### config.mk
export PLATFORM = ihp-sg13g2
export DESIGN_NAME = mult_acc_sub
export DESIGN_NICKNAME = d
export VERILOG_FILES = /design/src/rtl/mult_acc_sub.sv
export SDC_FILE = /design/constraint.sdc
export NUM_CORES = 1
export LEC_CHECK = 0
export BUFFER_PORTS_ARGS = -buffer_cell sg13g2_buf_2
export CAP_MARGIN = 20
export CORE_MARGIN = 24
export CORE_UTILIZATION = 55
export CTS_CLUSTER_DIAMETER = 60
export DETAILED_ROUTE_END_ITERATION = 6
export PLACE_DENSITY = 0.74
export SLEW_MARGIN = 10
export SYNTH_ARGS = -nofsm -noshare
export SYNTH_HDL_FRONTEND = slang
export SYNTH_SLANG_ARGS = --single-unit
### constraint.sdc
create_clock -name clk -period 4.9 [get_ports clk]
set_clock_uncertainty 0.05 [all_clocks]
set_input_delay 0 -clock clk [delete_from_list [all_inputs] [get_ports clk]]
set_output_delay 0 -clock clk [all_outputs]
set_load 0.03 [all_outputs]
### src/rtl/mult_acc_sub.sv
// Sequential signed multiply-accumulate: result = inA*inB -/+ inC over N+1 cycles.
// Build option: define MULT_ACC_SUB_SAT_EN to saturate overflowing results instead of wrapping.
module mult_acc_sub #(
  parameter int N = 32
) (
  input  logic         clk,
  input  logic         rst,
  input  logic         start,
  input  logic         mode,
  input  logic [N-1:0] inA,
  input  logic [N-1:0] inB,
  input  logic [N-1:0] inC,
  output logic [N-1:0] result,
  output logic         overflow,
  output logic         ready,
  output logic         done
);

  localparam int W  = 2 * N + 1;
  localparam int CW = $clog2(N) + 1;

  typedef enum logic [1:0] {
    IDLE   = 2'd0,
    MULT   = 2'd1,
    ADDSUB = 2'd2
  } state_t;

  state_t         state_r;
  logic [2*N-1:0] acc_r;
  logic [2*N-1:0] mcand_r;
  logic [N-1:0]   mplier_r;
  logic [N-1:0]   c_r;
  logic           mode_r;
  logic           neg_r;
  logic [CW-1:0]  cnt_r;

  logic [N-1:0]   a_mag_s;
  logic [N-1:0]   b_mag_s;
  logic [W-1:0]   prod_s;
  logic [W-1:0]   c_ext_s;
  logic [W-1:0]   exact_s;
  logic           ovf_s;
  logic [N-1:0]   res_s;

  // Value fits N signed bits only if bits [W-1:N-1] are all copies of the sign.
  function automatic logic ovf_f(input logic [W-1:0] v);
    logic [W-N:0] top;
    top = v[W-1:N-1];
    return !((&top) || !(|top));
  endfunction

  // Choose the N-bit output for an exact value, clamping or wrapping on overflow.
  function automatic logic [N-1:0] fit_f(input logic [W-1:0] v, input logic ovf);
    logic [N-1:0] r;
    r = v[N-1:0];
`ifdef MULT_ACC_SUB_SAT_EN
    if (ovf) begin
      r = v[W-1] ? {1'b1, {(N-1){1'b0}}} : {1'b0, {(N-1){1'b1}}};
    end else begin
      r = v[N-1:0];
    end
`else
    if (ovf) begin
      r = v[N-1:0];
    end else begin
      r = v[N-1:0];
    end
`endif
    return r;
  endfunction

  // Magnitudes are N-bit unsigned so that -2^(N-1) maps to 2^(N-1) without loss.
  always_comb begin
    a_mag_s = inA[N-1] ? (~inA + N'(1)) : inA;
    b_mag_s = inB[N-1] ? (~inB + N'(1)) : inB;
  end

  // Signed exact product and accumulate at 2N+1 bits.
  always_comb begin
    prod_s  = neg_r ? (W'(0) - {1'b0, acc_r}) : {1'b0, acc_r};
    c_ext_s = {{(N+1){c_r[N-1]}}, c_r};
    if (mode_r) begin
      exact_s = prod_s + c_ext_s;
    end else begin
      exact_s = prod_s - c_ext_s;
    end
    ovf_s = ovf_f(exact_s);
    res_s = fit_f(exact_s, ovf_s);
  end

  // Control FSM, shift-add datapath and registered outputs.
  always_ff @(posedge clk) begin
    if (rst) begin
      state_r  <= IDLE;
      acc_r    <= '0;
      mcand_r  <= '0;
      mplier_r <= '0;
      c_r      <= '0;
      mode_r   <= 1'b0;
      neg_r    <= 1'b0;
      cnt_r    <= '0;
      result   <= '0;
      overflow <= 1'b0;
      ready    <= 1'b1;
      done     <= 1'b0;
    end else begin
      done <= 1'b0;
      case (state_r)
        IDLE: begin
          if (start) begin
            acc_r    <= '0;
            mcand_r  <= {{N{1'b0}}, a_mag_s};
            mplier_r <= b_mag_s;
            c_r      <= inC;
            mode_r   <= mode;
            neg_r    <= inA[N-1] ^ inB[N-1];
            cnt_r    <= '0;
            ready    <= 1'b0;
            state_r  <= MULT;
          end else begin
            ready    <= 1'b1;
          end
        end
        MULT: begin
          if (mplier_r[0]) begin
            acc_r <= acc_r + mcand_r;
          end else begin
            acc_r <= acc_r;
          end
          mcand_r  <= mcand_r << 1;
          mplier_r <= mplier_r >> 1;
          cnt_r    <= cnt_r + CW'(1);
          if (cnt_r == CW'(N - 1)) begin
            state_r <= ADDSUB;
          end else begin
            state_r <= MULT;
          end
        end
        ADDSUB: begin
          result   <= res_s;
          overflow <= ovf_s;
          done     <= 1'b1;
          ready    <= 1'b1;
          state_r  <= IDLE;
        end
        default: begin
          state_r <= IDLE;
          ready   <= 1'b1;
        end
      endcase
    end
  end

endmodule

* After elaboration in Yosys (flattened, before gate mapping)
Index checks and enable logic that the tools add are counted.
** Word-level totals
- Flip-flop bits (word level) :: 237
- Bits in latches :: 0
- Bits in writable memories :: 0
- ROM bits :: 0
- Output and inout port bits :: 35
- Memories kept :: 0
** Cells by class
- Add/sub/neg operators :: 7
- Multipliers :: 0
- Div/mod/pow operators :: 0
- $lt $le $gt $ge :: 0
- Eq/ne operators :: 5
- Shifts and indexed selects :: 0
- Muxes and demuxes :: 19
- Bitwise gates (word level) :: 3
- Reductions and logical operators :: 10
** Operators by type and width (count)
- 64-bit case mux with 2 select lines :: 2
- 64-bit two-way mux :: 3
- 65-bit two-way mux :: 2
- 32-bit two-way mux :: 3
- 65-bit adder :: 1
- 1-bit by 64-bit subtractor with 65-bit output (first input constant) :: 1
- 65-bit subtractor :: 1
- 32-bit by 1-bit adder with 32-bit output (second input constant) :: 2
- 64-bit adder :: 1
- 32-bit NOT :: 2
- 32-bit case mux with 2 select lines :: 1
- 34-bit AND reduction :: 1
- 34-bit OR reduction :: 1
- 6-bit case mux with 2 select lines :: 1
- 6-bit by 1-bit adder with 6-bit output (second input constant) :: 1
- 6-bit by 5-bit == test with 1-bit output (second input constant) :: 1
- 6-bit two-way mux :: 1
- 2-bit two-way mux :: 2
- 2-bit inequality test (second input constant) :: 2
- 2-bit case mux with 2 select lines :: 1
- 2-bit AND reduction :: 2
- 3-bit AND reduction :: 1
- 2-bit by 1-bit == test with 1-bit output (second input constant) :: 1
- 2-bit == test (second input constant) :: 1
- other kinds (7) :: 9

* Depth between registers and ports, before layout
Gate-level depths: netlist of run 1.
- Depth after elaboration :: 8
- Depth in mapped cells :: 31
- Mapped depth without buffers :: 22

* Worst setup path after synthesis of run 1
No wires, ideal clock.
- Kind :: register to register
- Start point :: register acc_r[1]
- End point :: register overflow
- Data arrival time :: 3614 ps
- Required time :: 4728 ps
- Setup slack :: 1114 ps
- Stages on the path, launching flop included :: 29
- Path buffers :: 7
- Clock period less this slack :: 3786 ps
- Path through :: dfrbpq_1 -> buf_16 -> or4_1 -> buf_4 -> nor3_2 -> nand4_1 -> buf_4 -> nor4_2 -> buf_8 -> nand3_1 -> buf_4 -> o21ai_1 -> xnor2_1 -> buf_8 -> nand3b_1 -> a21o_1 -> a21o_1 -> or2_1 -> nor4_2 -> o21ai_1 -> a221oi_1 -> buf_4 -> o21ai_1 -> a221oi_1 -> xnor2_1 -> nand4_1 -> nor4_2 -> and4_1 -> o21ai_1
** Between the ends
- Cells in the longest elaborated chain, start to end :: 8
- Elaborated cells on any way between the ends :: 10
- Those cells by class :: 3 x add/sub; 2 x mux; 5 x reduce/logical
** Ends and longest elaborated chain
- start, declared :: line 29 : logic [2*N-1:0] acc_r;
- start signal, assigned :: line 126 : acc_r <= acc_r + mcand_r;
- start signal, assigned :: line 128 : acc_r <= acc_r;
- 1-bit by 64-bit subtractor with 65-bit output :: line 80 : prod_s = neg_r ? (W'(0) - {1'b0, acc_r}) : {1'b0, acc_r};
- 65-bit two-way mux * :: line 80
- 65-bit subtractor or 65-bit adder (tied branches) :: line 85, 83
- 65-bit two-way mux * :: line 82 : if (mode_r) begin
- 34-bit OR reduction :: line 49 : return !((&top) || !(|top));
- 1-bit logical NOT :: line 49
- 1-bit logical OR * :: line 49
- 1-bit logical NOT * :: line 49
- end signal, assigned :: line 141 : overflow <= ovf_s;
- end, declared :: line 14 : output logic overflow,
Mark *: on every way between the ends. The rest lies on a longest branch, timed or not.
A chain may end at the register's enable or synchronous reset.

* Worst setup path after layout of run 1
- Start point :: register c_r[2]
- End point :: register overflow
** Between the ends
- Cells in the longest elaborated chain, start to end :: 6
- Elaborated cells on any way between the ends :: 8
- Those cells by class :: 2 x add/sub; 1 x mux; 5 x reduce/logical
** Ends and longest elaborated chain
- start, declared :: line 32 : logic [N-1:0] c_r;
- start signal, assigned :: line 114 : c_r <= inC;
- 65-bit subtractor or 65-bit adder (tied branches) :: line 85, 83
- 65-bit two-way mux * :: line 82
- 34-bit OR reduction :: line 49
- 1-bit logical NOT :: line 49
- 1-bit logical OR * :: line 49
- 1-bit logical NOT * :: line 49
Marks and branches as above.

==> results.json, run 1 <==
{
  "required_ns": 5.05,
  "maxCapViolCount": 0,
  "grtUsageTotal_pct": 11.3,
  "ys_ff_latch": 237,
  "seqPwrFrac_pct": 45.3,
  "multi_input_area_sq_um": 24700,
  "dr_total_vias": 23500,
  "yosys_warnings": 1,
  "grt-ovfl-total": 0,
  "cts_buffer_depth": 3,
  "grt_start_max_net_pins": 9,
  "ir_drop_mv": 5.83,
  "die_y_um": 319,
  "wl_per_cell_um": 24.9,
  "coreArea_sq_um": 72700,
  "finalSetupViolations": 0,
  "cts_buffers": 46,
  "gp_congestion": 0.547,
  "place_hpwl_um": 71000,
  "synth_area_leaders": "dfrbpq_1 (29%), xnor2_1 (8.7%), nor2_1 (6.5%), o21ai_1 (6.3%), buf_1 (6.1%)",
  "powerDensity_nw_per_um2": 132,
  "drtIter0Drc": 1847,
  "cts.sinks": 237,
  "drv_slew": 0,
  "mappedNetlistArea_sq_um": 40400,
  "drive_gt1_share_pct": 6.29,
  "start_util_pct": 55.5,
  "startpoint_type": "flop",
  "crit_arrival_ns": 4.77,
  "p_leak_nw": 1930,
  "drtAntennaViolNets": 0,
  "synth_seq_area_share_pct": 28.8,
  "drc": 0,
  "swShare_pct": 24.0,
  "outcome": "completed",
  "crit_fanout": 7,
  "drt_pass1_iterations": 6,
  "num_io_pins": 135,
  "nets": 3722,
  "worst_slack_ns": 0.281,
  "crit_path_end_kind": "flop",
  "num_tap_cells": 0,
  "hold_violations": 0,
  "rsz0062_at_grt": "true",
  "portBuffers": 134,
  "antenna_found_initial": 0,
  "routed_wl_um": 90500,
  "row_count": 71,
  "post-route-util_pct": 63.1,
  "synthCells": 3243,
  "fp.dieArea_sq_um": 102000,
  "max_slew_margin_pct": 83.1,
  "fin_tns_setup_ns": 0,
  "post_cts_resized": 0,
  "die_x_um": 319,
  "synth_cell_types": 37,
  "combPwrFrac_pct": 19.9,
  "fanout_violations": 0,
  "tritoncts": "done",
  "switchingPower_w": 0.00145,
  "fmax_mhz": 217,
  "hp-class": "in -> reg",
  "p_clk_share_pct": 34.8,
  "worstMarginPinSlew_ns": 0.425,
  "fillers": 3871,
  "grt_pass1_wl_um": 142000,
  "synth_top_area_share_pct": 28.8,
  "synthToLayoutAreaGrowth_pct": 13.6,
  "clk_latency_ns": 0.32,
  "root_buffer": "buf_8",
  "fin_crit_ns": 4.62,
  "diodes": 0,
  "syn_area_per_cell_sq_um": 12.4,
  "via_per_inst": 6.46,
  "grt_pass1_vias": 21900,
  "internal_power_w": 0.00459,
  "htreeDepth": 3,
  "fin_crit_sh_pct": 94.3,
  "clkSlewWorstSetupHoldPaths_ns": 0.03,
  "seq_area_sq_um": 11600,
  "regToRegSetupSlack_ns": 0.28,
  "pre_cts_ws_ns": 0.212,
  "worstSetupPathType": "reg -> reg",
  "yosys.area.top_type": "dfrbpq_1"
}
==> per-stage QoR <==
step / std cells / total power (W) / hold WS, ns / instance area (sq um)
floorplan: 3479 / 0.00364 / 0.0558 / 42100
global placement: 3458 / 0.00384 / 0.120 / 41800
detailed placement: 3458 / 0.00387 / 0.126 / 41800
CTS: 3632 / 0.00603 / 0.000859 / 45800
global route: 3642 / 0.00627 / 0.0125 / 45900
finish: 3642 / 0.00605 / 0.0365 / 45900
==> cells in the mapped netlist (all sizes together) <==
cell type,instances
tiehi,1
and3,20
a22oi,173
or3,23
nor4,60
dfrbpq,237
and4,18
nand3,92
nand2,313
nor3,118
a221oi,40
or4,18
xnor2,243
nand2b,71
xor2,82
or2,42
a21o,54
nor2b,32
o21ai,282
buf,415
nand4,48
mux2,18
nor2,366
inv,118
nand3b,28
and2,60
a21oi,271
==> layout make-up <==
type / instances / area share [%]
Timing Repair Buffer: 510 / 10.7
Sequential cell: 237 / 25.3
Tie cell: 237 / 3.75
Clock inverter: 16 / 0.305
Clock buffer: 52 / 4.67
Multi-Input combinational cell: 2472 / 53.8
Inverter: 118 / 1.40
==> per-layer routing <==
layer	vias to the layer above	global-route usage (%)	wire [um]
Metal1	11700	-	-
Metal2	10700	30.2	48800
Metal3	1085	15.7	35000
Metal4	12	0.693	6620
Metal5	-	0	73
==> cells by family (layout without fill, tap and decap cells) <==
kind of cell / after synthesis / in the layout / share of synthesized area [%]
and+or+nand+nor: 1309 / 1309 / 28.4
AOI/OAI and AO/OA: 820 / 820 / 20.3
buffers and inverters: 533 / 696 / 10.1
xor gates and xnor gates: 325 / 325 / 11.7
DFF: 237 / 237 / 28.8
muxes: 18 / 18 / 0.809
other: 1 / 237 / 0.0180
==> sequential cells by signal, summed over array words and instances (netlist names) <==
register,count
acc_r,64
mode_r,1
neg_r,1
done,1
result,32
ready,1
mplier_r,32
state_r,2
overflow,1
cnt_r,6
c_r,32
mcand_r,64
==> what timing repair did <==
action | in CTS | in global routing
hold buffers | 106 | 0
setup buffers | 0 | 10
setup endpoints to repair | 0 | 2
endpoints found under the hold margin | 97 | 0
==> placed cells by master, fill, tap and decap left out, types with 7 or more instances in the layout <==
| cell | netlist | routed |
|---|---|---|
| nor2_1 | 360 | 360 |
| nand2_1 | 310 | 310 |
| o21ai_1 | 282 | 282 |
| a21oi_1 | 268 | 268 |
| buf_1 | 338 | 264 |
| xnor2_1 | 243 | 243 |
| dfrbpq_1 | 237 | 237 |
| tiehi | 1 | 237 |
| a22oi_1 | 173 | 173 |
| buf_2 | 46 | 139 |
| inv_1 | 118 | 123 |
| nor3_1 | 112 | 112 |
| dlygate4sd3_1 | 0 | 106 |
| nand3_1 | 92 | 92 |
| xor2_1 | 82 | 82 |
| nand2b_1 | 70 | 70 |
| and2_1 | 60 | 60 |
| a21o_1 | 54 | 54 |
| nor4_1 | 53 | 53 |
| nand4_1 | 48 | 48 |
| or2_1 | 42 | 42 |
| buf_16 | 1 | 42 |
| a221oi_1 | 40 | 40 |
| nor2b_1 | 32 | 32 |
| nand3b_1 | 28 | 28 |
| or3_1 | 23 | 23 |
| and3_1 | 20 | 20 |
| or4_1 | 18 | 18 |
| and4_1 | 18 | 18 |
| mux2_1 | 18 | 18 |
| buf_8 | 7 | 10 |
| inv_4 | 0 | 9 |
| nor4_2 | 7 | 7 |
==> worst max-delay path, stage by stage, from the launching register on <==
cell      delay, ns
dfrbpq_1       0.21
or4_1          0.27
nor4_2         0.25
and4_1         0.30
nand3_1        0.23
nand2_1        0.10
xnor2_1        0.24
buf_1          0.21
nor3_1         0.07
a21o_1         0.11
a22oi_1        0.16
o21ai_1        0.13
a21o_1         0.20
o21ai_1        0.24
and2_1         0.16
mux2_1         0.17
xnor2_1        0.15
nand4_1        0.17
nor4_1         0.25
and4_1         0.29
nand4_1        0.16
nor4_2         0.11
and4_1         0.19
o21ai_1        0.06
==> power by group through the flow <==
stage	clock, W	sequential [W]	combinational, W
after global routing	0.00221	0.00274	0.00132
after CTS	0.00212	0.00274	0.00117
after global placement	0	0.00276	0.00108
final	0.00210	0.00274	0.00120
after floorplan	0	0.00272	0.000920
after detailed placement	0	0.00276	0.00111
==> path summary, 6_finish.rpt <==
path / start / endpoint / cells past startpoint
setup reg to reg: c_r[2] / overflow / 23
hold / removal: inA[19] / mcand_r[19] / 4
setup / recovery: c_r[2] / overflow / 23
hold reg to reg: result[24] / result[24] / 2
Note: power is estimated with default switching activity, not from simulation.
==> run 2, diff against run 1 <==
PLACE_DENSITY = 0.77   (was 0.74)
clock period = 4.1 ns   (was 4.9 ns; I/O delays follow)
==> run 2 against run 1 <==
Against the previous run:
- the run now ends with negative setup slack unresolved
- clock power rose by 25%
- sequential power increased by 19%
- first-iteration DRC count up 3.1%
- via count rose by 3.4%
- global-route usage is 0.36 points higher
- power rose by 23%
- critical endpoint unchanged
==> results.json, run 2 (synthesis results as in run 1) <==
{
  "outcome": "complete, but fails checks",
  "violations": "negative setup slack",
  "crit_path_frequent_cell": "nor4_2",
  "reg_top3": "acc_r (64), mcand_r (64)",
  "fmax_mhz": 242,
  "post-route-util_pct": 64.9,
  "place_inst": 3534,
  "die_y_um": 319,
  "grt-ovfl-total": 0,
  "row_count": 71,
  "hp-class": "in -> reg",
  "hold_violations": 0,
  "drtAntennaViolNets": 0,
  "cts_buffers": 47,
  "routed_wl_um": 94800,
  "num_tap_cells": 0,
  "drtIter0Drc": 1904,
  "gp_congestion": 0.553,
  "crit_arrival_ns": 4.28,
  "grt_pass1_wl_um": 146000,
  "drc": 0,
  "drv_slew": 0,
  "coreArea_sq_um": 72700,
  "drive_gt1_share_pct": 7.85,
  "die_x_um": 319,
  "reg2reg_depth": 26,
  "portBuffers": 134,
  "ir_drop_mv": 3.69,
  "max_slew_margin_pct": 80.3,
  "fanout_violations": 0,
  "r2r_start": "c_r[7]",
  "layout_common_cells": "buf_1 (365), nor2_1 (357), nand2_1 (309)",
  "dr_total_vias": 24300,
  "cp_slowest_cell": "or4_1",
  "worstMarginPinSlew_ns": 0.493,
  "num_io_pins": 135,
  "grt_start_max_net_pins": 9,
  "critPathMaxStageDelay_ns": 0.27,
  "htreeDepth": 3,
  "crit_fanout": 4,
  "startpoint_type": "flop",
  "timing.hold.ws_ns": 0.0455,
  "fin_crit_ns": 4.14,
  "root_buffer": "buf_8",
  "worst_slack_ns": -0.0386,
  "diodes": 0,
  "fp.dieArea_sq_um": 102000,
  "cts_buffer_depth": 3,
  "synthToLayoutAreaGrowth_pct": 16.8,
  "r2r-end": "overflow",
  "regToRegSetupSlack_ns": -0.04,
  "antenna_found_initial": 0,
  "grt_pass1_vias": 22300,
  "drt_pass1_iterations": 7,
  "worstSetupPathType": "reg -> reg",
  "crit_path_end_kind": "flop",
  "clk_latency_ns": 0.33,
  "grtUsageTotal_pct": 11.6,
  "place_hpwl_um": 73000,
  "cp_num_buf_inv": 4,
  "critical_path.top_delay_family": "simple AND/OR/NAND/NOR gates",
  "wl_per_cell_um": 25.1,
  "start_util_pct": 55.5,
  "powerDensity_nw_per_um2": 157,
  "power_w": 0.00742,
  "fillers": 3762,
  "critPathLaunch": "c_r[7]",
  "seq_area_sq_um": 11600,
  "p_leak_nw": 1880,
  "path_depth": 26,
  "multi_input_area_sq_um": 24800,
  "fin_cells": 3770,
  "cts.sinks": 237,
  "maxCapViolCount": 0,
  "finalSetupViolations": 1,
  "via_per_inst": 6.45,
  "rsz0062_at_grt": "true",
  "fin_crit_sh_pct": 101,
  "layout_commonest_cell": "buf_1",
  "required_ns": 4.25,
  "pre_cts_ws_ns": -0.182,
  "endpoint": "overflow",
  "nets": 3851,
  "clkSlewWorstSetupHoldPaths_ns": 0.02,
  "tritoncts": "done"
}
run 2: cell count changes in the layout (fill, tap and decap cells not counted), sizes merged:
cell | before | now
inv | 134 | 129
buf | 456 | 597
dlygate4sd3 | 106 | 98
run 2: layout make-up:
cell class / count / area share, %
Sequential cell: 237 / 24.7
Clock inverter: 11 / 0.196
Multi-Input combinational cell: 2472 / 52.7
Inverter: 118 / 1.36
Tie cell: 237 / 3.65
Timing Repair Buffer: 638 / 12.5
Clock buffer: 57 / 4.89
run 2: through the flow:
step | TNS, ns | area [sq um]
2_1_floorplan | 0 | 42100
3_3_place_gp | -0.0208 | 42300
3_5_place_dp | -0.232 | 42300
4_1_cts | 0 | 46400
5_1_grt | -0.356 | 47100
6_report | -0.0386 | 47100
run 2: routing by layer:
metal / global-route usage, % / vias to the layer above / wire length, um
Metal5: 0 / - / 99
Metal4: 0.863 / 20 / 8450
Metal3: 15.7 / 1300 / 35700
Metal2: 31.6 / 11000 / 50600
Metal1: - / 12000 / -
run 2: worst min-delay path by stage:
stage	startpoint	end	slack, ns	depth (start not counted)
global placement	inC[4]	c_r[4]	0.12	3
CTS	inA[21]	mcand_r[21]	0.0003	4
floorplan	inC[0]	c_r[0]	0.06	2
detailed placement	inC[8]	c_r[8]	0.13	3
finish	inA[28]	mcand_r[28]	0.05	4
global route	inA[25]	mcand_r[25]	0.002	4
run 2: worst reg2reg max path, stage delays in order, from the launching register on:
cell	delay, ns
dfrbpq_1	0.18
or4_1	0.26
nor4_2	0.16
buf_2	0.13
buf_1	0.07
and3_1	0.14
a21oi_1	0.09
xor2_1	0.15
nor2_1	0.07
nor2_1	0.09
and4_1	0.20
a221oi_1	0.11
or4_1	0.27
a221oi_1	0.16
buf_2	0.14
buf_1	0.08
o21ai_1	0.08
a21oi_1	0.17
mux2_1	0.21
xor2_1	0.14
nand4_1	0.16
nor4_2	0.17
and4_2	0.24
nand4_1	0.15
nor4_2	0.11
and4_1	0.19
o21ai_1	0.07
run 2: timing repair:
item,4_1_cts,5_1_grt
hold endpoints to repair,88,0
resized for setup,7,44
pin swaps,6,75
endpoints found under the setup margin,5,15
setup buffers,7,63
hold buffers,98,0
run 2: report_power, final:
group / switching (W) / internal (W)
combinational: 0.000894 / 0.000624
sequential: 0.0000532 / 0.00322
clock: 0.000829 / 0.00180
==> run 3, diff against run 2 <==
==> constraint.sdc (replaced) <==
create_clock -name clk -period 4.1 [get_ports clk]
set_clock_uncertainty 0.05 [all_clocks]
set_input_delay 0.82 -clock clk [delete_from_list [all_inputs] [get_ports clk]]
set_output_delay 0.82 -clock clk [all_outputs]
set_load 0.03 [all_outputs]
==> run 3 against run 2 <==
Against the previous run:
- the run still ends with negative setup slack unresolved
- fmax shrank 4.5%
- final cell count shrank 1.3%
- first-iteration DRC count increased by 5.7%
- global-route usage is 0.68 points lower
- critical endpoint is now result[6]
- highest routed layer unchanged
==> results.json, run 3 (synthesis results as in run 1) <==
{
  "diodes": 0,
  "fillers": 3904,
  "crit_path_end_kind": "flop",
  "dr_total_vias": 23900,
  "root_buffer": "buf_8",
  "worst_slack_ns": -0.233,
  "fanout_violations": 0,
  "required_ns": 4.25,
  "rsz0062_at_grt": "true",
  "post-route-util_pct": 63.2,
  "violations": "negative setup slack",
  "num_io_pins": 135,
  "maxCapViolCount": 0,
  "grtUsageTotal_pct": 10.9,
  "die_y_um": 319,
  "multi_input_area_sq_um": 24900,
  "synthToLayoutAreaGrowth_pct": 13.8,
  "hold_path.startpoint": "result[25]",
  "tritoncts": "done",
  "wl_per_cell_um": 24.7,
  "timing.hold.ws_ns": 0.252,
  "nets": 3805,
  "hp-class": "reg -> reg",
  "worstSetupPathType": "reg -> reg",
  "drc": 0,
  "worstMarginPinSlew_ns": 0.503,
  "crit_arrival_ns": 4.48,
  "drive_gt1_share_pct": 8.04,
  "via_per_inst": 6.44,
  "pre_cts_ws_ns": -0.120,
  "reg_top3": "acc_r (64), mcand_r (64)",
  "holdPathEnd": "result[25]",
  "max_slew_margin_pct": 79.9,
  "grt_pass1_wl_um": 139000,
  "fin_crit_ns": 4.33,
  "crit_fanout": 4,
  "r2r-end": "result[6]",
  "grt_start_max_net_pins": 9,
  "power_w": 0.00729,
  "startpoint_type": "flop",
  "crit_path_frequent_cell": "buf_1",
  "drv_slew": 0,
  "metal4_length_um": 8310,
  "gp_congestion": 0.547,
  "cts_buffers": 45,
  "hold_violations": 0,
  "start_util_pct": 55.5,
  "powerDensity_nw_per_um2": 159,
  "antenna_found_initial": 0,
  "layout_commonest_cell": "buf_1",
  "p_leak_nw": 1910,
  "critPathMaxStageDelay_ns": 0.19,
  "ir_drop_mv": 10.0,
  "portBuffers": 134,
  "num_tap_cells": 0,
  "fin_crit_sh_pct": 106,
  "outcome": "complete, but fails checks",
  "metal2Wirelength_um": 47800,
  "grt-ovfl-total": 0,
  "metal3WireLength_um": 35600,
  "routed_wl_um": 91800,
  "r2r_start": "c_r[3]",
  "finalSetupViolations": 3,
  "row_count": 71,
  "holdPathStages": 2,
  "cts.sinks": 237,
  "cts_buffer_depth": 3,
  "htreeDepth": 3,
  "fp.dieArea_sq_um": 102000,
  "fmax_mhz": 231,
  "cp_slowest_cell": "dfrbpq_1",
  "top_layer": "Metal5",
  "cts.hold.buffers_added": 0,
  "seq_area_sq_um": 11600,
  "die_x_um": 319,
  "coreArea_sq_um": 72700,
  "drtIter0Drc": 2012,
  "drt_pass1_iterations": 5,
  "clk_latency_ns": 0.31,
  "place_hpwl_um": 72100,
  "grt_pass1_vias": 21800,
  "regToRegSetupSlack_ns": -0.23,
  "clkSlewWorstSetupHoldPaths_ns": 0.03,
  "fin_tns_setup_ns": -0.518,
  "layout_common_cells": "buf_1 (423), nor2_1 (355), nand2_1 (308)",
  "drtAntennaViolNets": 0,
  "reg2reg_depth": 47
}
run 3: changes by cell type in the layout (fill, tap and decap cells not counted), sizes merged:
cell,previous run,this run
dlygate4sd3,98,0
inv,129,126
buf,597,649
run 3: timing repair:
action | CTS | global route
setup buffers | 5 | 129
setup endpoints to repair | 1 | 19
pin swaps | 3 | 75
resized for setup | 3 | 59
run 3: cell type report:
| cell class | count | area share, % |
|---|---|---|
| Clock inverter | 8 | 0.126 |
| Multi-Input combinational cell | 2472 | 54.2 |
| Clock buffer | 55 | 4.91 |
| Sequential cell | 237 | 25.3 |
| Timing Repair Buffer | 594 | 10.3 |
| Inverter | 118 | 1.40 |
| Tie cell | 237 | 3.74 |
run 3: how the worst max path moves through the flow:
stage	start	endpoint	slack (ns)	cells after the start
floorplan	acc_r[1]	overflow	0.31	28
global placement	c_r[0]	overflow	-0.01	26
detailed placement	acc_r[9]	overflow	-0.12	23
CTS	c_r[0]	overflow	0.005	24
global route	c_r[3]	result[6]	-0.47	47
finish	c_r[3]	result[6]	-0.23	47
run 3: worst max-delay path: cells and delay by family, from the launching register on:
family          cells  cell delay, ns
compound gates      5            0.59
xor+xnor            1            0.15
buf+inv            36            2.71
flops               1            0.19
simple gates        5            0.51
run 3: metal layers:
metal / GRT usage, % / up-vias
Metal3: 15.6 / 1261
Metal1: - / 11900
Metal4: 0.564 / 14
Metal5: 0 / -
Metal2: 29.1 / 10800
run 3: report_power, final:
part | internal [W] | switching (W)
Clock | 0.00176 | 0.000797
Sequential | 0.00322 | 0.0000529
Combinational | 0.000587 | 0.000876
run 3: per-stage QoR:
step	area [sq um]	instances
finish	45900	3721
detailed placement	42300	3524
floorplan	42100	3479
global route	45900	3721
global placement	42300	3524
CTS	44600	3592
